This run uses the IHP SG13G2 PDK with a modified .lib file. The gates' delay, capacitance and power values were changed, so the results differ from those of the original IHP SG13G2. The other PDK files (.lef, .gds, wire RC) are unchanged.

--- config.mk ---
export PLATFORM = ihp-sg13g2
export DESIGN_NAME = if_stage
export DESIGN_NICKNAME = d
export VERILOG_FILES = /design/src/rtl/riscv_pkg.sv /design/src/rtl/if_stage.sv
export SDC_FILE = /design/constraint.sdc
export NUM_CORES = 1
export LEC_CHECK = 0
export BUFFER_PORTS_ARGS = -buffer_cell sg13g2_buf_2
export CORE_MARGIN = 20
export CORE_UTILIZATION = 46
export CTS_CLUSTER_DIAMETER = 80
export DETAILED_ROUTE_END_ITERATION = 16
export LIB_FILES = /design/modified/sg13g2_stdcell_typ_1p20V_25C.lib
export PLACE_DENSITY = 0.85
export SETUP_SLACK_MARGIN = 0.4
export SLEW_MARGIN = 20
export SYNTH_ARGS = -nofsm -noshare
export SYNTH_HDL_FRONTEND = slang
export SYNTH_SLANG_ARGS = --single-unit
--- constraint.sdc ---
create_clock -name clk -period 2.75 [get_ports clk]
set_input_delay 0.55 -clock clk [delete_from_list [all_inputs] [get_ports clk]]
set_output_delay 0.55 -clock clk [all_outputs]
set_load 0.02 [all_outputs]
--- src/rtl/riscv_pkg.sv ---
// Shared core types and constants used by the fetch stage and the IF/ID register.
package riscv_pkg;

  // First fetch address after reset
  localparam logic [31:0] RESET_PC  = 32'h0000_0000;

  // addi x0, x0, 0
  localparam logic [31:0] NOP_INSTR = 32'h0000_0013;

  typedef struct packed {
    logic [31:0] pc;
    logic [31:0] instruction;
    logic [31:0] pc_plus4;
    logic        valid_if_id;
  } if_id_reg_t;

endpackage

--- src/rtl/if_stage.sv ---
// Instruction-fetch stage: owns the PC, issues one outstanding imem request at a time,
// holds a fetched word under stall and drops wrong-path responses after a redirect.
// Optional: define IF_STAGE_PERF_EN to add the fetch / memory-wait performance counters.
module if_stage
  import riscv_pkg::*;
#(
  parameter logic [31:0] RESET_PC = riscv_pkg::RESET_PC
) (
  input  logic        clk,
  input  logic        reset,
  input  logic        stall,
  input  logic        redirect,
  input  logic [31:0] redirect_pc,
  output logic        imem_req_valid,
  output logic [31:0] imem_req_addr,
  input  logic        imem_req_ready,
  input  logic        imem_resp_valid,
  input  logic [31:0] imem_resp_data,
  output if_id_reg_t  fetch_out,
  output logic        fetch_busy
`ifdef IF_STAGE_PERF_EN
  ,
  output logic [31:0] perf_fetch_cnt,
  output logic [31:0] perf_mem_wait_cnt
`endif
);

  typedef enum logic [1:0] {
    StReq,
    StWait,
    StHold,
    StDrop
  } state_e;

  state_e      state_q, state_d;
  logic [31:0] pc_q, pc_d;
  logic [31:0] hold_q, hold_d;
  logic [31:0] pc_plus4;
  logic [31:0] redirect_target;
  logic        deliver_valid;

  // Low two bits of the redirect target are ignored; the target is always word aligned.
  logic unused_redirect_bits;
  assign unused_redirect_bits = ^redirect_pc[1:0];

  assign redirect_target = {redirect_pc[31:2], 2'b00};
  assign pc_plus4        = pc_q + 32'd4;

  // Next-state, PC and hold-buffer update; redirect overrides everything else.
  always_comb begin
    state_d = state_q;
    pc_d    = pc_q;
    hold_d  = hold_q;
    unique case (state_q)
      StReq: begin
        if (redirect) begin
          pc_d = redirect_target;
        end else if (imem_req_ready) begin
          state_d = StWait;
        end
      end
      StWait: begin
        if (imem_resp_valid) begin
          if (redirect) begin
            pc_d    = redirect_target;
            state_d = StReq;
          end else if (!stall) begin
            pc_d    = pc_plus4;
            state_d = StReq;
          end else begin
            hold_d  = imem_resp_data;
            state_d = StHold;
          end
        end else if (redirect) begin
          // The in-flight response belongs to the old path and must be swallowed.
          pc_d    = redirect_target;
          state_d = StDrop;
        end
      end
      StHold: begin
        if (redirect) begin
          pc_d    = redirect_target;
          state_d = StReq;
        end else if (!stall) begin
          pc_d    = pc_plus4;
          state_d = StReq;
        end
      end
      StDrop: begin
        if (redirect) begin
          pc_d = redirect_target;
        end
        if (imem_resp_valid) begin
          state_d = StReq;
        end
      end
      default: state_d = StReq;
    endcase
  end

  // Fetch state registers.
  always_ff @(posedge clk or posedge reset) begin
    if (reset) begin
      state_q <= StReq;
      pc_q    <= RESET_PC;
      hold_q  <= NOP_INSTR;
    end else begin
      state_q <= state_d;
      pc_q    <= pc_d;
      hold_q  <= hold_d;
    end
  end

  // Request channel and IF/ID bundle; response data passes straight through in WAIT.
  always_comb begin
    imem_req_valid = (state_q == StReq) && !redirect && !reset;
    imem_req_addr  = pc_q;
    fetch_busy     = (state_q == StWait) || (state_q == StDrop);
    deliver_valid  = !redirect &&
                     (((state_q == StWait) && imem_resp_valid) || (state_q == StHold));

    fetch_out.pc          = pc_q;
    fetch_out.pc_plus4    = pc_plus4;
    fetch_out.valid_if_id = deliver_valid;
    fetch_out.instruction = NOP_INSTR;
    if (deliver_valid) begin
      fetch_out.instruction = (state_q == StHold) ? hold_q : imem_resp_data;
    end
  end

`ifdef IF_STAGE_PERF_EN
  logic [31:0] fetch_cnt_q;
  logic [31:0] wait_cnt_q;

  // Count delivered instructions and cycles spent waiting on memory.
  always_ff @(posedge clk or posedge reset) begin
    if (reset) begin
      fetch_cnt_q <= '0;
      wait_cnt_q  <= '0;
    end else begin
      if (deliver_valid && !stall) begin
        fetch_cnt_q <= fetch_cnt_q + 32'd1;
      end
      if ((state_q == StWait) && !imem_resp_valid) begin
        wait_cnt_q <= wait_cnt_q + 32'd1;
      end
    end
  end

  assign perf_fetch_cnt    = fetch_cnt_q;
  assign perf_mem_wait_cnt = wait_cnt_q;
`endif

endmodule

--- ihp-sg13g2_excerpts/config.mk ---
# Some lines of ihp-sg13g2/config.mk
# A value set with ?= is a default, which the design's own settings replace.
export DONT_USE_CELLS += \
sg13g2_lgcp_1 \
sg13g2_sighold \
sg13g2_slgcp_1 \
sg13g2_dfrbp_2
export CORE_MARGIN ?= 17.5
export PLACE_DENSITY ?= 0.65
export MIN_ROUTING_LAYER    ?= Metal2
export MAX_ROUTING_LAYER    ?= Metal5
--- ihp-sg13g2_excerpts/tech.lef ---
# Some lines of ihp-sg13g2/lef/sg13g2_tech.lef
LAYER Metal1
  TYPE ROUTING ;
  DIRECTION HORIZONTAL ;
  PITCH 0.42 ;
  WIDTH 0.16 ;
END Metal1
LAYER Metal2
  TYPE ROUTING ;
  DIRECTION VERTICAL ;
  PITCH 0.48 ;
  WIDTH 0.20 ;
END Metal2
LAYER Metal3
  TYPE ROUTING ;
  DIRECTION HORIZONTAL ;
  PITCH 0.42 ;
  WIDTH 0.20 ;
END Metal3
LAYER Metal4
  TYPE ROUTING ;
  DIRECTION VERTICAL ;
  PITCH 0.48 ;
  WIDTH 0.20 ;
END Metal4
LAYER Metal5
  TYPE ROUTING ;
  DIRECTION HORIZONTAL ;
  PITCH 0.42 ;
  WIDTH 0.20 ;
END Metal5
# Some lines of ihp-sg13g2/lef/sg13g2_stdcell.lef
SITE CoreSite
  CLASS CORE ;
  SIZE 0.48 BY 3.78 ;
END CoreSite
--- ihp-sg13g2_excerpts/setRC.tcl ---
# Some lines of ihp-sg13g2/setRC.tcl
# Resistance in kohm and capacitance in pF, per um of wire. Final timing uses extracted values instead.
set_layer_rc -layer Metal2 -resistance 2.53519E-03 -capacitance 1.69121E-04
set_layer_rc -layer Metal3 -resistance 1.54329E-03 -capacitance 1.82832E-04
set_layer_rc -layer Metal4 -resistance 6.31424E-04 -capacitance 1.66454E-04
set_layer_rc -layer Metal5 -resistance 6.84051E-04 -capacitance 8.57431E-05
set_wire_rc -signal -resistance 2.07259E-03 -capacitance 1.73072E-04
set_wire_rc -clock -resistance 2.48603E-03 -capacitance 1.44812E-04
--- ihp-sg13g2_excerpts/modified/cells.lib ---
/* modified .lib: these are not the original PDK's values */
/* Excerpt of the modified library that the flow read. It holds, for a selection of cell families,
   the type with the most instances after synthesis of run 1. It also covers part of the worst setup
   path after layout of run 1. Delay tables are given for some arcs of that path, cut to the rows
   and columns near its slews and loads. Of an arc's conditions, only those that set its delay on
   the path are kept. The other tables are samples, cut to their first index points. Everything else
   is left out. */
/* /design/modified/sg13g2_stdcell_typ_1p20V_25C.lib (modified) */
library (sg13g2_stdcell_typ_1p20V_25C) {
  delay_model : table_lookup;
  capacitive_load_unit (1,pf);
  leakage_power_unit : "1pW";
  time_unit : "1ns";
  voltage_unit : "1V";
  nom_voltage : 1.2;
  power_lut_template (POWER_7x7ds1) {
    variable_1 : input_transition_time;
    variable_2 : total_output_net_capacitance;
  }
  lu_table_template (TIMING_DELAY_7x7ds1) {
    variable_1 : input_net_transition;
    variable_2 : total_output_net_capacitance;
  }
  power_lut_template (passive_POWER_7x1ds1) {
    variable_1 : input_transition_time;
  }
  cell (sg13g2_a21oi_1) {
    area : 9.072;
    cell_leakage_power : 96.1607;
    pin (Y) {
      direction : "output";
      function : "!((A1*A2)+B1)";
      timing () {
        related_pin : "A1";
        timing_sense : negative_unate;
        timing_type : combinational;
        cell_rise (TIMING_DELAY_7x7ds1) {
          index_1 ("0.0186, 0.0966");
          index_2 ("0.001, 0.0234, 0.039");
          values ( \
            "0.0497248, 0.189425, 0.28486", \
            "0.0770067, 0.223832, 0.319716" \
          );
        }
      }
    }
    pin (A1) {
      direction : "input";
      capacitance : 0.00256183;
    }
    pin (A2) {
      direction : "input";
      capacitance : 0.00259207;
    }
    pin (B1) {
      direction : "input";
      capacitance : 0.00244655;
    }
  }
  cell (sg13g2_and2_1) {
    area : 9.072;
    cell_leakage_power : 151.371;
    pin (X) {
      direction : "output";
      function : "(A*B)";
    }
    pin (A) {
      direction : "input";
      capacitance : 0.00183064;
    }
    pin (B) {
      direction : "input";
      capacitance : 0.00182601;
    }
  }
  cell (sg13g2_and4_2) {
    area : 16.3296;
    pin (X) {
      direction : "output";
      function : "(A*B*C*D)";
      timing () {
        related_pin : "D";
        timing_sense : positive_unate;
        timing_type : combinational;
        cell_rise (TIMING_DELAY_7x7ds1) {
          index_1 ("0.0186, 0.0966");
          index_2 ("0.001, 0.0468");
          values ( \
            "0.248625, 0.395073", \
            "0.290968, 0.437968" \
          );
        }
      }
    }
    pin (A) {
      direction : "input";
      capacitance : 0.00170904;
    }
    pin (B) {
      direction : "input";
      capacitance : 0.00179466;
    }
    pin (C) {
      direction : "input";
      capacitance : 0.00179308;
    }
    pin (D) {
      direction : "input";
      capacitance : 0.00179791;
    }
  }
  cell (sg13g2_buf_1) {
    area : 7.2576;
    cell_leakage_power : 127.968;
    pin (X) {
      direction : "output";
      function : "A";
    }
    pin (A) {
      direction : "input";
      capacitance : 0.00201442;
    }
  }
  cell (sg13g2_buf_8) {
    area : 23.5872;
    pin (X) {
      direction : "output";
      function : "A";
      timing () {
        related_pin : "A";
        timing_sense : positive_unate;
        timing_type : combinational;
        cell_fall (TIMING_DELAY_7x7ds1) {
          index_1 ("0.0966, 0.174, 0.3294");
          index_2 ("0.001, 0.1872, 0.312");
          values ( \
            "0.166329, 0.277139, 0.33653", \
            "0.207395, 0.321798, 0.381214", \
            "0.266719, 0.389235, 0.448751" \
          );
        }
      }
    }
    pin (A) {
      direction : "input";
      capacitance : 0.00762354;
    }
  }
  cell (sg13g2_dfrbpq_1) {
    area : 48.9888;
    cell_leakage_power : 367.572;
    pin (Q) {
      direction : "output";
      function : "IQ";
    }
    pin (CLK) {
      direction : "input";
      capacitance : 0.00285277;
      internal_power () {
        rise_power (passive_POWER_7x1ds1) {
          index_1 ("0.0186, 0.0966");
          values ( \
            "0.012041, 0.0116199" \
          );
        }
      }
    }
    pin (D) {
      direction : "input";
      capacitance : 0.00146221;
    }
    pin (RESET_B) {
      direction : "input";
      capacitance : 0.00523926;
    }
    ff (IQ,IQN) {
      clear : "RESET_B'";
      clocked_on : "CLK";
      next_state : "D";
    }
  }
  cell (sg13g2_dfrbpq_2) {
    area : 50.8032;
    pin (Q) {
      direction : "output";
      function : "IQ";
      timing () {
        related_pin : "CLK";
        timing_sense : non_unate;
        timing_type : rising_edge;
        cell_rise (TIMING_DELAY_7x7ds1) {
          index_1 ("0.0186, 0.0966");
          index_2 ("0.001, 0.0468");
          values ( \
            "0.180877, 0.258385", \
            "0.22143, 0.298928" \
          );
        }
      }
    }
    pin (CLK) {
      direction : "input";
      capacitance : 0.00286243;
    }
    pin (D) {
      direction : "input";
      capacitance : 0.00146598;
    }
    pin (RESET_B) {
      direction : "input";
      capacitance : 0.00528464;
    }
    ff (IQ,IQN) {
      clear : "RESET_B'";
      clocked_on : "CLK";
      next_state : "D";
    }
  }
  cell (sg13g2_inv_1) {
    area : 5.4432;
    cell_leakage_power : 45.3623;
    pin (Y) {
      direction : "output";
      function : "!(A)";
      timing () {
        related_pin : "A";
        timing_sense : negative_unate;
        timing_type : combinational;
        cell_rise (TIMING_DELAY_7x7ds1) {
          index_1 ("0.0186, 0.0966, 0.174");
          index_2 ("0.001, 0.0234, 0.039");
          values ( \
            "0.0195365, 0.0806521, 0.12173", \
            "0.0378417, 0.12101, 0.163725", \
            "0.0469863, 0.152978, 0.200675" \
          );
        }
      }
    }
    pin (A) {
      direction : "input";
      capacitance : 0.00192119;
    }
  }
  cell (sg13g2_mux2_1) {
    area : 18.144;
    cell_leakage_power : 169.974;
    pin (X) {
      direction : "output";
      function : "(!S*A0)+(S*A1)";
      timing () {
        related_pin : "A0";
        timing_sense : positive_unate;
        timing_type : combinational;
        cell_rise (TIMING_DELAY_7x7ds1) {
          index_1 ("0.0186, 0.0966, 0.174");
          index_2 ("0.001, 0.0234, 0.039");
          values ( \
            "0.10809, 0.204709, 0.265441", \
            "0.156678, 0.253753, 0.314617", \
            "0.189742, 0.288039, 0.349098" \
          );
        }
      }
      internal_power () {
        related_pin : "S";
        rise_power (POWER_7x7ds1) {
          index_1 ("0.0186, 0.0966, 0.174");
          index_2 ("0.001, 0.0234");
          values ( \
            "0.00807833, 0.00841706", \
            "0.00799703, 0.00831859", \
            "0.00796926, 0.00822781" \
          );
        }
      }
    }
    pin (A0) {
      direction : "input";
      capacitance : 0.00222444;
    }
    pin (A1) {
      direction : "input";
      capacitance : 0.00230769;
    }
    pin (S) {
      direction : "input";
      capacitance : 0.00404025;
    }
  }
  cell (sg13g2_nand2_1) {
    area : 7.2576;
    cell_leakage_power : 56.8719;
    pin (Y) {
      direction : "output";
      function : "!(A*B)";
      internal_power () {
        related_pin : "B";
        rise_power (POWER_7x7ds1) {
          index_1 ("0.0186, 0.0966");
          index_2 ("0.001, 0.0234");
          values ( \
            "0.00218669, 0.00235208", \
            "0.00201568, 0.00219948" \
          );
        }
      }
    }
    pin (A) {
      direction : "input";
      capacitance : 0.00274163;
    }
    pin (B) {
      direction : "input";
      capacitance : 0.00282921;
    }
  }
  cell (sg13g2_nand4_1) {
    area : 10.8864;
    pin (Y) {
      direction : "output";
      function : "!(A*B*C*D)";
      timing () {
        related_pin : "B";
        timing_sense : negative_unate;
        timing_type : combinational;
        cell_fall (TIMING_DELAY_7x7ds1) {
          index_1 ("0.0186, 0.0966");
          index_2 ("0.001, 0.0234");
          values ( \
            "0.0719354, 0.25169", \
            "0.0980755, 0.284037" \
          );
        }
      }
    }
    pin (A) {
      direction : "input";
      capacitance : 0.00272748;
    }
    pin (B) {
      direction : "input";
      capacitance : 0.00285982;
    }
    pin (C) {
      direction : "input";
      capacitance : 0.00287762;
    }
    pin (D) {
      direction : "input";
      capacitance : 0.00284937;
    }
  }
  cell (sg13g2_nor2_1) {
    area : 7.2576;
    cell_leakage_power : 57.2172;
    pin (Y) {
      direction : "output";
      function : "!(A+B)";
    }
    pin (A) {
      direction : "input";
      capacitance : 0.00231092;
    }
    pin (B) {
      direction : "input";
      capacitance : 0.00221849;
    }
  }
  cell (sg13g2_nor4_2) {
    area : 21.7728;
    pin (Y) {
      direction : "output";
      function : "!(A+B+C+D)";
      timing () {
        related_pin : "B";
        timing_sense : negative_unate;
        timing_type : combinational;
        cell_rise (TIMING_DELAY_7x7ds1) {
          index_1 ("0.0186, 0.0966");
          index_2 ("0.001, 0.0468");
          values ( \
            "0.162795, 0.58325", \
            "0.201611, 0.624099" \
          );
        }
      }
    }
    pin (A) {
      direction : "input";
      capacitance : 0.00437675;
    }
    pin (B) {
      direction : "input";
      capacitance : 0.00434504;
    }
    pin (C) {
      direction : "input";
      capacitance : 0.00431077;
    }
    pin (D) {
      direction : "input";
      capacitance : 0.00420582;
    }
  }
  cell (sg13g2_o21ai_1) {
    area : 9.072;
    cell_leakage_power : 158.3;
    pin (Y) {
      direction : "output";
      function : "!((A1+A2)*B1)";
      timing () {
        related_pin : "A1";
        timing_sense : negative_unate;
        timing_type : combinational;
        cell_rise (TIMING_DELAY_7x7ds1) {
          index_1 ("0.0186, 0.0966");
          index_2 ("0.001, 0.0234");
          values ( \
            "0.0695152, 0.232572", \
            "0.0991622, 0.266273" \
          );
        }
      }
    }
    pin (A1) {
      direction : "input";
      capacitance : 0.0032704;
    }
    pin (A2) {
      direction : "input";
      capacitance : 0.00324038;
    }
    pin (B1) {
      direction : "input";
      capacitance : 0.00311334;
    }
  }
  cell (sg13g2_or2_1) {
    area : 9.072;
    cell_leakage_power : 76.9797;
    pin (X) {
      direction : "output";
      function : "(A+B)";
      timing () {
        related_pin : "A";
        timing_sense : positive_unate;
        timing_type : combinational;
        cell_rise (TIMING_DELAY_7x7ds1) {
          index_1 ("0.0186, 0.0966");
          index_2 ("0.001, 0.0234");
          values ( \
            "0.0789134, 0.171277", \
            "0.130943, 0.224039" \
          );
        }
      }
    }
    pin (A) {
      direction : "input";
      capacitance : 0.00180219;
    }
    pin (B) {
      direction : "input";
      capacitance : 0.0016769;
    }
  }
  cell (sg13g2_xnor2_1) {
    area : 14.5152;
    cell_leakage_power : 266.831;
    pin (Y) {
      direction : "output";
      function : "!(A^B)";
    }
    pin (A) {
      direction : "input";
      capacitance : 0.00382282;
    }
    pin (B) {
      direction : "input";
      capacitance : 0.00346005;
    }
  }
  cell (sg13g2_xor2_1) {
    area : 14.5152;
    pin (X) {
      direction : "output";
      function : "(A^B)";
      timing () {
        related_pin : "B";
        timing_sense : positive_unate;
        timing_type : combinational;
        when : "!A";
        cell_rise (TIMING_DELAY_7x7ds1) {
          index_1 ("0.0186, 0.0966, 0.174");
          index_2 ("0.001, 0.0234, 0.039");
          values ( \
            "0.0815961, 0.221648, 0.318517", \
            "0.115732, 0.258151, 0.35584", \
            "0.13894, 0.281442, 0.379119" \
          );
        }
      }
    }
    pin (A) {
      direction : "input";
      capacitance : 0.00390678;
    }
    pin (B) {
      direction : "input";
      capacitance : 0.00349221;
    }
  }
}
# results with the modified .lib
Word-level counts from Yosys, hierarchy flattened --
Index checks and enable logic that the tools add are counted.
Storage, ports and cells: register bits 66, latch bits 0, memory bits (writable) 0, memory bits (read-only) 0, bits of input ports 70, output and inout port bits 131, memories 0
Cells by class: add/subtract/negate cells 1, multiply operators 0, divide/modulo/power cells 0, $lt $le $gt $ge 0, equality and inequality tests 8, shift-type cells 0, muxes and demuxes 17, bitwise gates (word level) 1, reductions and logical operators 12
Operators with widths (number):
- $mux W32 | 6
- $pmux W32 S3 | 1
- $add A32 B3 Y32 const B | 1
- $mux W2 | 9
- $pmux W2 S4 | 1
- $ne A2 B2 Y1 const B | 3
- $ne A3 B3 Y1 const B | 2
- $reduce_and A5 Y1 | 1
- $eq A2 B2 Y1 const B | 2
- $logic_and A1 B1 Y1 | 4
- $reduce_and A4 Y1 | 1
- $eq A2 B1 Y1 const B | 1
- $logic_not A1 Y1 | 2
- $logic_not A2 Y1 | 1
- $logic_or A1 B1 Y1 | 2
- $reduce_or A2 Y1 | 1
- $not A1 Y1 | 1

Depth between registers and ports, before layout --
Gate-level depths: netlist of run 1.
depth after elaboration 5, gate-level depth with buffers 9, mapped depth without buffers 5

Worst setup path after synthesis of run 1 --
Ideal clock, no wire load.
path kind register to output, start point register pc_q[11], in the netlist imem_req_addr[11], end point output fetch_out[25] in the netlist's numbering, arrival time 1.856 ns, setup slack 0.344 ns, stages on the path, launching flop included 9, cell sequence dfrbpq_1 -> buf_8 -> and4_1 -> buf_2 -> nand4_1 -> buf_4 -> nor3_2 -> and3_1 -> xor2_1
RTL lines:
- start, declared | line if_stage.sv:36 | logic [31:0] pc_q, pc_d;
- start signal, assigned | line if_stage.sv:109 | pc_q <= pc_d;
- end, declared | line if_stage.sv:19 | output if_id_reg_t fetch_out,

Use of the excerpt's cells after synthesis of run 1 --
Cells by type:
- nand2_1 | number 100, area 725.8 µm²
- buf_1 | number 73, area 529.8 µm²
- dfrbpq_1 | number 66, area 3233.3 µm²
- a21oi_1 | number 39, area 353.8 µm²
- mux2_1 | number 30, area 544.3 µm²
- nor2_1 | number 29, area 210.5 µm²
- xnor2_1 | number 25, area 362.9 µm²
- o21ai_1 | number 24, area 217.7 µm²
- xor2_1 | number 17, area 246.8 µm²
- inv_1 | number 12, area 65.3 µm²
- nand4_1 | number 8, area 87.1 µm²
- and2_1 | number 8, area 72.6 µm²
- or2_1 | number 6, area 54.4 µm²
- buf_8 | number 2, area 47.2 µm²
- types not in the excerpt (15) | number 73, area 829.1 µm²
- all cells | number 512, area 7580.5 µm²

Slew, load and delay along the final worst setup path of run 1 --
Loads are pin plus wire capacitance. Wire resistance can move a delay away from a plain table lookup.
Start of the path: path kind register to output, clock arrival at the launching flip-flop 0.5671 ns
Arcs:
- dfrbpq_2 | arc CLK to Q, edges rise to rise, wire delay to the input 0.0000 ns, input slew 0.0649 ns, load capacitance 0.0112 pF, arc delay 0.2221 ns, arrival at the output 0.7893 ns
- and4_2 | arc D to X, edges rise to rise, wire delay to the input 0.0002 ns, input slew 0.0397 ns, load capacitance 0.0145 pF, arc delay 0.3032 ns, arrival at the output 1.0926 ns
- nand4_1 | arc B to Y, edges rise to fall, wire delay to the input 0.0002 ns, input slew 0.0920 ns, load capacitance 0.0097 pF, arc delay 0.1682 ns, arrival at the output 1.2611 ns
- buf_8 | arc A to X, edges fall to fall, wire delay to the input 0.0001 ns, input slew 0.1448 ns, load capacitance 0.0360 pF, arc delay 0.2128 ns, arrival at the output 1.4740 ns
- nor4_2 | arc B to Y, edges fall to rise, wire delay to the input 0.0013 ns, input slew 0.0543 ns, load capacitance 0.0045 pF, arc delay 0.2129 ns, arrival at the output 1.6882 ns
- and4_1 | arc D to X, edges rise to rise, wire delay to the input 0.0000 ns, input slew 0.1688 ns, load capacitance 0.0096 pF, arc delay 0.3243 ns, arrival at the output 2.0126 ns
- xor2_1 | arc B to X, edges rise to rise, wire delay to the input 0.0001 ns, input slew 0.0955 ns, load capacitance 0.0054 pF, arc delay 0.1432 ns, arrival at the output 2.1558 ns
- buf_2 | arc A to X, edges rise to rise, wire delay to the input 0.0001 ns, input slew 0.0892 ns, load capacitance 0.0256 pF, arc delay 0.2125 ns, arrival at the output 2.3683 ns
At the end point: arrival time 2.3688 ns, required time 2.2000 ns, setup slack -0.1688 ns

# results with the modified .lib
==> results of run 1 <==
[how the worst max path moves through the flow]
| stage | startpoint | to | slack (ns) |
|---|---|---|---|
| global placement | imem_req_addr[11]$_DFF_PP0_ | fetch_out[28] | 0.19 |
| floorplan | imem_req_addr[11]$_DFF_PP0_ | fetch_out[25] | 0.38 |
| finish | imem_req_addr[12]$_DFF_PP0_ | fetch_out[31] | -0.17 |
| global route | imem_req_addr[9]$_DFF_PP0_ | imem_req_addr[20]$_DFF_PP0_ | -0.33 |
| CTS | imem_req_addr[7]$_DFF_PP0_ | fetch_out[31] | -0.09 |
| detailed placement | imem_req_addr[11]$_DFF_PP0_ | fetch_out[28] | 0.16 |
[placed cells by master (no fill, tap or decap), types with 3 or more instances in the layout]
master,instances
a21o_1,3
a21oi_1,10
a21oi_2,29
a221oi_1,11
and2_1,5
and2_2,3
and3_1,3
and4_2,4
buf_1,70
buf_2,175
buf_4,19
buf_8,69
dfrbpq_1,54
dfrbpq_2,12
inv_1,12
mux2_1,30
nand2_1,76
nand2_2,24
nand2b_1,3
nand3_1,14
nand4_1,8
nor2_1,27
nor2b_1,5
nor3_1,3
nor3_2,5
nor4_1,5
o21ai_1,24
or2_1,5
xnor2_1,25
xor2_1,17
[cell type report]
| class | count | area share (%) |
|---|---|---|
| clock buffer | 31 | 5.240 |
| inverter | 12 | 0.5752 |
| timing repair buffer | 304 | 30.77 |
| sequential | 66 | 28.66 |
| multi-input combinational | 352 | 34.75 |
[kinds of logic after synthesis]
group,count (synthesis),synth area share (%)
simple gates,200,22.07
buf+inv,94,9.454
compound gates,80,10.60
flops,66,42.65
xor+xnor,42,8.042
mux,30,7.181
[flip-flops by register name (all words and copies together), names as in the netlist]
register and cells:
state_q 2, hold_q 32, imem_req_addr 32
[what timing repair did]
item / in CTS / in global routing
pin swaps: 20 / 30
setup endpoints to repair: 56 / 59
hold buffers: 0 / 0
setup buffers: 41 / 12
resized for setup: 60 / 105
gates cloned: 0 / 0
[routing by layer]
layer,up-vias,wire length (um),GRT usage [%]
Metal5,-,1,0
Metal4,2,1165,0.2902
Metal3,209,10100,15.43
Metal2,2296,13150,25.65
Metal1,2230,-,-
[where the power goes]
group | switching [mW] | internal [mW]
Sequential | 0.106 | 1.71
Clock | 0.296 | 0.881
Combinational | 0.350 | 0.423
Total | 0.753 | 3.01
[critical path: cells and delay by family, from the launching register on]
family	cells	cell delay (ns)
xor+xnor	1	0.14
buf+inv	2	0.42
flops	1	0.22
simple gates	4	1.00
==> reports/qor.txt, run 1 <==
share of the synthesized area in the top cell type = 42.65%
Top FF cell, synth = dfrbpq_1
hold path startpoint = imem_resp_data[1]
HP Class = primary input to flip-flop
flop2flop setup slack = -0.08 ns
residual DRC count = 0
register area = 3255 um^2
clock buffer depth = 2
failing checks = max-fanout violations, negative setup slack
CP max-delay cell = and4_1
power per cell area = 331.6 nW/um^2
Tot Pwr = 3.766 mW
Yosys reg bits = 66
Setup Crit Path Kind = flip-flop to output port
crit path time final = 2.919 ns
wire length per cell = 31.92 um
Antenna Nets Post-Route = 0
Unique masters post-synth = 29
TNS Setup = -0.8392 ns
Hold Slack = 0.1778 ns
Setup Slack @ Placement = 0.1587 ns
synthesized area = 7581 um^2
initial antenna violation count = 0
Std-Cell Rows = 33
Pins Over Slew Limit = 0
Clk pin slew, worst setup/hold paths = 0.06 ns
dpl hpwl = 16.39 mm
Worst Path Required = 2.20 ns
total CTS buffers = 17
relative slew slack = 68.95%
Syn-to-layout area delta = 49.81%
H-tree Lvls = 4
maxcap violations = 0
Placed Instances = 681
placed inst area = 9177 um^2
FF-to-FF End = imem_req_addr[20]$_DFF_PP0_
Finished Layout Cells = 765
Initial Util = 47.42%
leakage = 490.3 nW
PortBufs = 198
Hold Path Sink = hold_q[1]$_DFFE_PP1P_
Crit. End Element = output port
Final Net Count = 823
footprint of the multi-input gates = 3946 um^2
total grt overflow = 0
# IOs = 201
Inserted Diodes = 0
post-route cell area = 11360 um^2
post-synthesis net count = 582
element type at the critical path start = flip-flop
CTS Root Cell = buf_4
filler instances = 698
post-layout util = 71.04%
worst ir drop on vdd = 0.005978 V
DIE HEIGHT = 168.4 um
DRT iter0 DRCs = 221
layout cell share with drive strength beyond 1 = 45.75%
RSZ-0062 raised after global routing = yes
CP cell instances = and4_2 > nand4_1 > buf_8 > nor4_2 > and4_1 > xor2_1 > buf_2
die width = 168.4 um
CP Data Arrival Time = 2.37 ns
Fin Clk Skew = 0.008524 ns
fmax = 342.6 MHz
Die Outline Area = 28350 um^2
Sink Count = 66
via count = 4737
vias in the first global route = 4433
first-pass GRT wire length = 32.18 mm
Routed WL = 24.42 mm
Synth top cells by count = nand2_1 (100), buf_1 (73), dfrbpq_1 (66), a21oi_1 (39), mux2_1 (30)
Crit Path Max Fanout = 6
All-Layer GR Usage = 10.03%
Yosys top cell by area = dfrbpq_1
Avg Synthesized Cell Area = 14.81 um^2
reg2reg start = imem_req_addr[12]$_DFF_PP0_
final hold vios = 0
core area = 15990 um^2
largest cells by area after synthesis = dfrbpq_1 (43%), nand2_1 (9.6%), mux2_1 (7.2%), buf_1 (7.0%), xnor2_1 (4.8%)
top-count cell post-synth = nand2_1
pins over their fanout limit = 1
Yosys warning count = 1
Setup-failing EPs final = 13
Hold Crit Depth = 2
share of the yosys chip area belonging to registers = 42.65%
Worst Tran Pin Value = 0.7786 ns
Max stage delay on crit path = 0.32 ns
number of vias per cell = 6.192
TritonRoute pass-1 iters = 5
CTS tree = built
Worst Reg-to-Reg Cells = 16
Tcrit/Tclk final = 106.1%
Worst-Skew Late Latency = 0.57 ns
worst setup margin = -0.1688 ns
Routability Congestion = 0.6257
tapcell count = 0
Mapped Cells = 512
largest net degree at the start of global routing = 17
outcome = complete, but fails checks
Power figures use the tool's default switching activity.
==> run 2: changes to the inputs <==
--- a/config.mk
+++ b/config.mk
@@ -5,13 +5,14 @@
 export SDC_FILE = /design/constraint.sdc
 export NUM_CORES = 1
 export LEC_CHECK = 0
+export ABC_AREA = 1
 export BUFFER_PORTS_ARGS = -buffer_cell sg13g2_buf_2
 export CORE_MARGIN = 20
 export CORE_UTILIZATION = 46
 export CTS_CLUSTER_DIAMETER = 80
 export DETAILED_ROUTE_END_ITERATION = 16
 export LIB_FILES = /design/modified/sg13g2_stdcell_typ_1p20V_25C.lib
-export PLACE_DENSITY = 0.85
+export PLACE_DENSITY = 0.84
 export SETUP_SLACK_MARGIN = 0.4
 export SLEW_MARGIN = 20
 export SYNTH_ARGS = -nofsm -noshare
# results with the modified .lib
==> run 2 against run 1 <==
Against the previous run:
- the flow still finishes with violations (max-fanout violations, negative setup slack)
- global-route usage is 0.051 points higher
- core utilization is 2.2 points higher
- synthesized area is 3.0% higher
- fmax is 12% lower
- routed wire length is 1.1% lower
- die area is 2.3% higher
- power is 58% higher
- cell count is 16% higher
- critical endpoint is now imem_req_addr[29]$_DFF_PP0_
==> reports/qor.txt, run 2 <==
outcome = complete, but fails checks
failing checks = max-fanout violations, negative setup slack
number of vias per cell = 5.805 (-6.3%)
wire length per cell = 27.27 um (-15%)
most common cell after layout, fill and taps aside = buf_2
Unique masters post-synth = 25 (-14%)
PortBufs = 198 (unchanged)
WL Metal2 = 12.46 mm (-5.2%)
CP max-delay cell = nor2_2
die width = 170.3 um (+1.1%)
TNS Setup = -7.941 ns (-7.102 ns)
first-pass GRT wire length = 33.21 mm (+3.2%)
HP Class = primary input to flip-flop
dpl hpwl = 16.86 mm (+2.9%)
Worst Path Required = 3.19 ns (+0.99 ns)
Hold Slack = 0.2089 ns (+0.03109 ns)
Final Net Count = 943 (+15%)
final hold vios = 0 (unchanged)
tapcell count = 0 (unchanged)
element type at the critical path start = flip-flop
crit path time final = 3.302 ns (+0.3830 ns)
Syn-to-layout area delta = 52.28%
leakage = 472.5 nW (-3.6%)
Tot Pwr = 5.960 mW (+58%)
most frequent cells in the layout = buf_2 (168), buf_1 (122), nand2_1 (117)
share of the synthesized area in the top cell type = 41.42% (-1.2 points)
Die Outline Area = 28990 um^2 (+2.3%)
Metal4 wire length = 1.490 mm (+28%)
filler instances = 687 (-1.6%)
Routability Congestion = 0.5799 (-7.3%)
core area = 16230 um^2 (+1.5%)
Yosys top cell by area = dfrbpq_1
total CTS buffers = 17 (unchanged)
CTS tree = built
Initial Util = 48.10% (+0.69 points)
pins over their fanout limit = 1 (unchanged)
layout cell share with drive strength beyond 1 = 36.61% (-9.1 points)
Pins Over Slew Limit = 0 (unchanged)
Sink Count = 66 (unchanged)
Crit path max-delay family = simple AND/OR/NAND/NOR gates
clock buffer depth = 2 (unchanged)
post-synthesis net count = 649 (+12%)
worst ir drop on vdd = 0.008940 V (+50%)
Std-Cell Rows = 33 (unchanged)
TritonRoute pass-1 iters = 5 (unchanged)
flop2flop setup slack = -0.55 ns (-0.47 ns)
top-count cell post-synth = nand2_1
DRT iter0 DRCs = 272 (+23%)
worst setup margin = -0.5517 ns (-0.3830 ns)
Tcrit/Tclk final = 120.1% (+14 points)
share of the yosys chip area belonging to registers = 41.42% (-1.2 points)
maxcap violations = 0 (unchanged)
CTS Hold Bufs = 0 (unchanged)
# IOs = 201 (unchanged)
residual DRC count = 0 (unchanged)
Worst-Skew Late Latency = 0.57 ns (about the same)
Max stage delay on crit path = 0.23 ns (-0.09 ns)
synthesized area = 7806 um^2 (+3.0%)
Mapped Cells = 579 (+13%)
DR WL Metal3 = 10.14 mm (+0.37%)
DIE HEIGHT = 170.3 um (+1.1%)
CTS Root Cell = buf_4
via count = 5137 (+8.4%)
Yosys warning count = 1 (unchanged)
CP most frequent cell = buf_1
Yosys reg bits = 66 (unchanged)
CP Data Arrival Time = 3.74 ns (+1.37 ns)
largest cells by area after synthesis = dfrbpq_1 (41%), nand2_1 (12%), o21ai_1 (8.3%), mux2_1 (6.7%), buf_1 (6.2%)
Inserted Diodes = 0 (unchanged)
H-tree Lvls = 4 (unchanged)
Buf/Inv on CP = 15 (+13)
Crit Path Max Fanout = 5 (-1)
Setup Slack @ Placement = 0.09808 ns (-0.06063 ns)
register area = 3237 um^2 (-0.56%)
Setup Crit Path Kind = flip-flop to flip-flop
vias in the first global route = 4866 (+9.8%)
Synth top cells by count = nand2_1 (127), o21ai_1 (71), buf_1 (67), dfrbpq_1 (66), nand3_1 (51)
Top FF cell, synth = dfrbpq_1
Antenna Nets Post-Route = 0 (unchanged)
relative slew slack = 84.36% (+15 points)
Worst Tran Pin Value = 0.3922 ns (-0.3865 ns)
Avg Synthesized Cell Area = 13.48 um^2 (-8.9%)
fmax = 302.9 MHz (-12%)
All-Layer GR Usage = 10.08% (+0.051 points)
Crit. End Element = flip-flop
RSZ-0062 raised after global routing = yes
total grt overflow = 0 (unchanged)
Routed WL = 24.14 mm (-1.1%)
power per cell area = 501.4 nW/um^2 (+51%)
Clk pin slew, worst setup/hold paths = 0.07 ns (about the same)
largest net degree at the start of global routing = 17 (unchanged)
Setup-failing EPs final = 21 (+8)
Fin Clk Skew = 0.006997 ns (-0.001527 ns)
footprint of the multi-input gates = 3859 um^2 (-2.2%)
initial antenna violation count = 0 (unchanged)
## run 2: cell types whose count changed in the layout (fill, tap and decap cells not counted), sizes merged, moves of 6 or more
cell    change
a221oi     -11
and2        -7
buf        +45
inv        +43
nand2      +28
nand3      +37
nor3        -8
nor4        -6
o21ai      +47
or2         -6
xnor2       -6
xor2       -16
## run 2: metal layers
| layer | part of all wire (%) | GRT usage [%] |
|---|---|---|
| Metal4 | 6.2 | 0.1902 |
| Metal2 | 52 | 26.09 |
| Metal5 | 0.19 | 0 |
| Metal3 | 42 | 15.33 |
## run 2: worst paths after layout
| check | depth (start not counted) | end | startpoint |
|---|---|---|---|
| setup reg to reg | 27 | imem_req_addr[29]$_DFF_PP0_ | imem_req_addr[3]$_DFF_PP0_ |
| setup / recovery | 27 | imem_req_addr[29]$_DFF_PP0_ | imem_req_addr[3]$_DFF_PP0_ |
| hold / removal | 2 | hold_q[1]$_DFFE_PP1P_ | imem_resp_data[1] |
| max in group asynchronous | 4 | imem_req_addr[12]$_DFF_PP0_ | reset |
| min in group asynchronous | 2 | hold_q[29]$_DFFE_PP0P_ | reset |
| hold reg to reg | 2 | imem_req_addr[1]$_DFF_PP0_ | imem_req_addr[1]$_DFF_PP0_ |
## run 2: layout make-up
class / instances / area share [%]
multi-input cells: 384 / 32.47
repair buffers: 349 / 32.45
flip-flops and latches: 66 / 27.23
clock buffers: 31 / 5.007
inverters: 55 / 2.839
## run 2: metrics by stage
step	cell area [um^2]	utilization [%]	cells
after floorplan	7835	-	579
after global placement	9486	58.46	772
after detailed placement	9486	58.46	772
after CTS	11070	68.20	867
after global routing	11890	73.25	885
final	11890	73.25	885
## run 2: logic make-up after synthesis
| group | synth area share [%] |
|---|---|
| compound gates | 13.13 |
| xor+xnor | 3.719 |
| buf+inv | 12.16 |
| flops | 41.42 |
| mux | 6.997 |
| simple gates | 22.57 |
## run 2: power by group
group,switching [mW],internal [mW]
clock,0.286,0.881
sequential,0.236,1.98
combinational,1.15,1.42
## run 2: repair_timing
| item | 4_1_cts | 5_1_grt |
|---|---|---|
| endpoints found under the setup margin | 53 | 67 |
| gates resized for setup | 67 | 82 |
| setup buffers | 64 | 18 |
| pin swaps | 17 | 15 |
==> run 3: changes to the inputs <==
--- a/config.mk
+++ b/config.mk
@@ -9,7 +9,7 @@
 export BUFFER_PORTS_ARGS = -buffer_cell sg13g2_buf_2
 export CORE_MARGIN = 20
 export CORE_UTILIZATION = 46
-export CTS_CLUSTER_DIAMETER = 80
+export CTS_CLUSTER_DIAMETER = 100
 export DETAILED_ROUTE_END_ITERATION = 16
 export LIB_FILES = /design/modified/sg13g2_stdcell_typ_1p20V_25C.lib
 export PLACE_DENSITY = 0.84
==> constraint.sdc (replaced) <==
create_clock -name clk -period 3.3 [get_ports clk]
set_input_delay 0.66 -clock clk [delete_from_list [all_inputs] [get_ports clk]]
set_output_delay 0.66 -clock clk [all_outputs]
set_load 0.02 [all_outputs]
# results with the modified .lib
==> run 3 against run 2 <==
Against the previous run:
- the flow still finishes with violations (max-fanout violations, negative setup slack)
- largest cell class unchanged
- hold slack improved by 0.099 ns
- cell area fell by 9.6%
- register-to-register slack improved by 0.24 ns
- power fell by 25%
- core utilization fell by 7.0 points
- largest power group is now sequential cells
- highest routed layer is now Metal4
- global-route usage fell by 0.29 points
- critical path depth did not move
==> reports/qor.txt, run 3 (synthesis gave the netlist of run 2 again) <==
initial antenna violation count = 0 (unchanged)
final hold vios = 0 (unchanged)
Int Pwr = 3.199 mW (-25%)
Die Outline Area = 28990 um^2 (unchanged)
via count = 4947 (-3.7%)
Final Net Count = 921 (-2.3%)
fmax = 277.0 MHz (-8.5%)
CP most frequent cell = buf_1
clock share of power = 21.6% (+2.0 points)
CTS tree = built
Sw Share = 28.64% (+0.51 points)
worst setup margin = -0.3099 ns (+0.2418 ns)
Syn-to-layout area delta = 37.63%
relative slew slack = 83.00% (-1.4 points)
clock buffer depth = 2 (unchanged)
Worst Path Required = 3.70 ns (+0.51 ns)
Routed WL = 22.08 mm (-8.5%)
pins over their fanout limit = 1 (unchanged)
failing checks = max-fanout violations, negative setup slack
Finished Layout Cells = 863 (-2.5%)
Crit Path Max Fanout = 2 (-3)
Std-Cell Rows = 33 (unchanged)
TritonRoute pass-1 iters = 4 (-1)
All-Layer GR Usage = 9.793% (-0.29 points)
Setup-failing EPs final = 13 (-38%)
filler instances = 814 (+18%)
Tcrit/Tclk final = 109.4% (-11 points)
Antenna Nets Post-Route = 0 (unchanged)
most frequent cells in the layout = buf_2 (200), nand2_1 (121), buf_1 (115)
tapcell count = 0 (unchanged)
leakage = 521.9 nW (+10%)
Worst-Skew Late Latency = 0.56 ns (about the same)
H-tree Lvls = 4 (unchanged)
Sink Count = 66 (unchanged)
vias in the first global route = 4771 (-2.0%)
PortBufs = 198 (unchanged)
most common cell after layout, fill and taps aside = buf_2
residual DRC count = 0 (unchanged)
NetSw = 1.284 mW (-23%)
sequential power share = 41.2% (+4.0 points)
layout cell share with drive strength beyond 1 = 31.52% (-5.1 points)
Crit. End Element = flip-flop
Placed Instances = 758 (-1.8%)
Routability Congestion = 0.5743 (-0.97%)
HP Class = primary input to flip-flop
CTS Hold Bufs = 0 (unchanged)
CP max-delay cell = dfrbpq_2
element type at the critical path start = flip-flop
Setup Crit Path Kind = flip-flop to flip-flop
Pins Over Slew Limit = 0 (unchanged)
first-pass GRT wire length = 32.40 mm (-2.4%)
DRT iter0 DRCs = 295 (+8.5%)
# IOs = 201 (unchanged)
post-layout util = 66.21% (-7.0 points)
core area = 16230 um^2 (unchanged)
Clk pin slew, worst setup/hold paths = 0.06 ns (about the same)
Inserted Diodes = 0 (unchanged)
maxcap violations = 0 (unchanged)
total grt overflow = 0 (unchanged)
Fin Clk Skew = 0.007150 ns (+0.0001531 ns)
power per cell area = 417.3 nW/um^2 (-17%)
outcome = complete, but fails checks
wire length per cell = 25.58 um (-6.2%)
dpl hpwl = 16.51 mm (-2.1%)
DIE HEIGHT = 170.3 um (unchanged)
worst ir drop on vdd = 0.006044 V (-32%)
crit path time final = 3.610 ns (+0.3082 ns)
RSZ-0062 raised after global routing = yes
largest net degree at the start of global routing = 17 (unchanged)
CP Data Arrival Time = 4.01 ns (+0.27 ns)
CTS Root Cell = buf_4
die width = 170.3 um (unchanged)
total CTS buffers = 17 (unchanged)
Logic pwr share = 37.2% (-6.0 points)
Worst Tran Pin Value = 0.4262 ns (+0.03399 ns)
Max stage delay on crit path = 0.22 ns (about the same)
Initial Util = 48.10% (unchanged)
number of vias per cell = 5.732 (-1.2%)
-- run 3: final cells by class --
| type | instances | area (um^2) | share of cell area (%) |
|---|---|---|---|
| inverter | 55 | 323.0 | 3.006 |
| multi-input combinational | 384 | 3674 | 34.20 |
| clock buffer | 31 | 595.1 | 5.540 |
| sequential | 66 | 3237 | 30.13 |
| timing repair buffer | 327 | 2914 | 27.12 |
-- run 3: worst paths after layout --
| check | to | start | depth (start not counted) | slack (ns) |
|---|---|---|---|---|
| worst max-delay path | imem_req_addr[19]$_DFF_PP0_ | imem_req_addr[4]$_DFF_PP0_ | 27 | -0.31 |
| worst min-delay path | hold_q[4]$_DFFE_PP1P_ | imem_resp_data[4] | 2 | 0.31 |
| worst max register to register | imem_req_addr[19]$_DFF_PP0_ | imem_req_addr[4]$_DFF_PP0_ | 27 | -0.31 |
| worst min register to register | imem_req_addr[1]$_DFF_PP0_ | imem_req_addr[1]$_DFF_PP0_ | 2 | 0.32 |
| max in group asynchronous | imem_req_addr[28]$_DFF_PP0_ | reset | 4 | 1.80 |
| min in group asynchronous | hold_q[31]$_DFFE_PP0P_ | reset | 2 | 0.48 |
-- run 3: repair_timing --
| action | CTS | global route |
|---|---|---|
| pin swaps | 8 | 14 |
| gates resized for setup | 18 | 27 |
| setup buffers | 57 | 17 |
| endpoints found under the setup margin | 40 | 47 |
-- run 3: metal layers --
metal	global-route usage [%]	vias up	wire [um]	share of wire, %
Metal1	-	2465	-	-
Metal2	24.68	2271	11040	50
Metal3	15.39	211	9956	45
Metal4	0.2061	0	1082	4.9
Metal5	0	-	0	0
-- run 3: critical path, delay by kind of cell (launching register included) --
kind	cells	cell delay, ns
XOR/XNOR	1	0.12
AND/OR/NAND/NOR	7	0.85
flip-flops	1	0.22
buffers and inverters	18	2.16
AO/OA/AOI/OAI	1	0.14
-- run 3: per-stage QoR --
| stage | hold slack (ns) | setup WS, ns | area [um^2] | power, mW | setup TNS [ns] |
|---|---|---|---|---|---|
| floorplan | 0.2875 | 0.5570 | 7806 | 2.741 | 0 |
| global placement | 0.3045 | 0.2762 | 9368 | 3.260 | 0 |
| detailed placement | 0.3110 | 0.1925 | 9368 | 3.308 | 0 |
| CTS | 0.2904 | 0.01333 | 10480 | 4.370 | 0 |
| global route | 0.2594 | -0.5900 | 10740 | 4.681 | -6.133 |
| finish | 0.3075 | -0.3099 | 10740 | 4.483 | -2.244 |
-- run 3: power by group through the flow --
stage / Clock, mW / Combinational (mW) / Sequential, mW
final: 0.969 / 1.67 / 1.85
after global routing: 1.02 / 1.79 / 1.88
after CTS: 0.979 / 1.55 / 1.84
after detailed placement: 0 / 1.45 / 1.85
after global placement: 0 / 1.42 / 1.84
after floorplan: 0 / 0.881 / 1.86
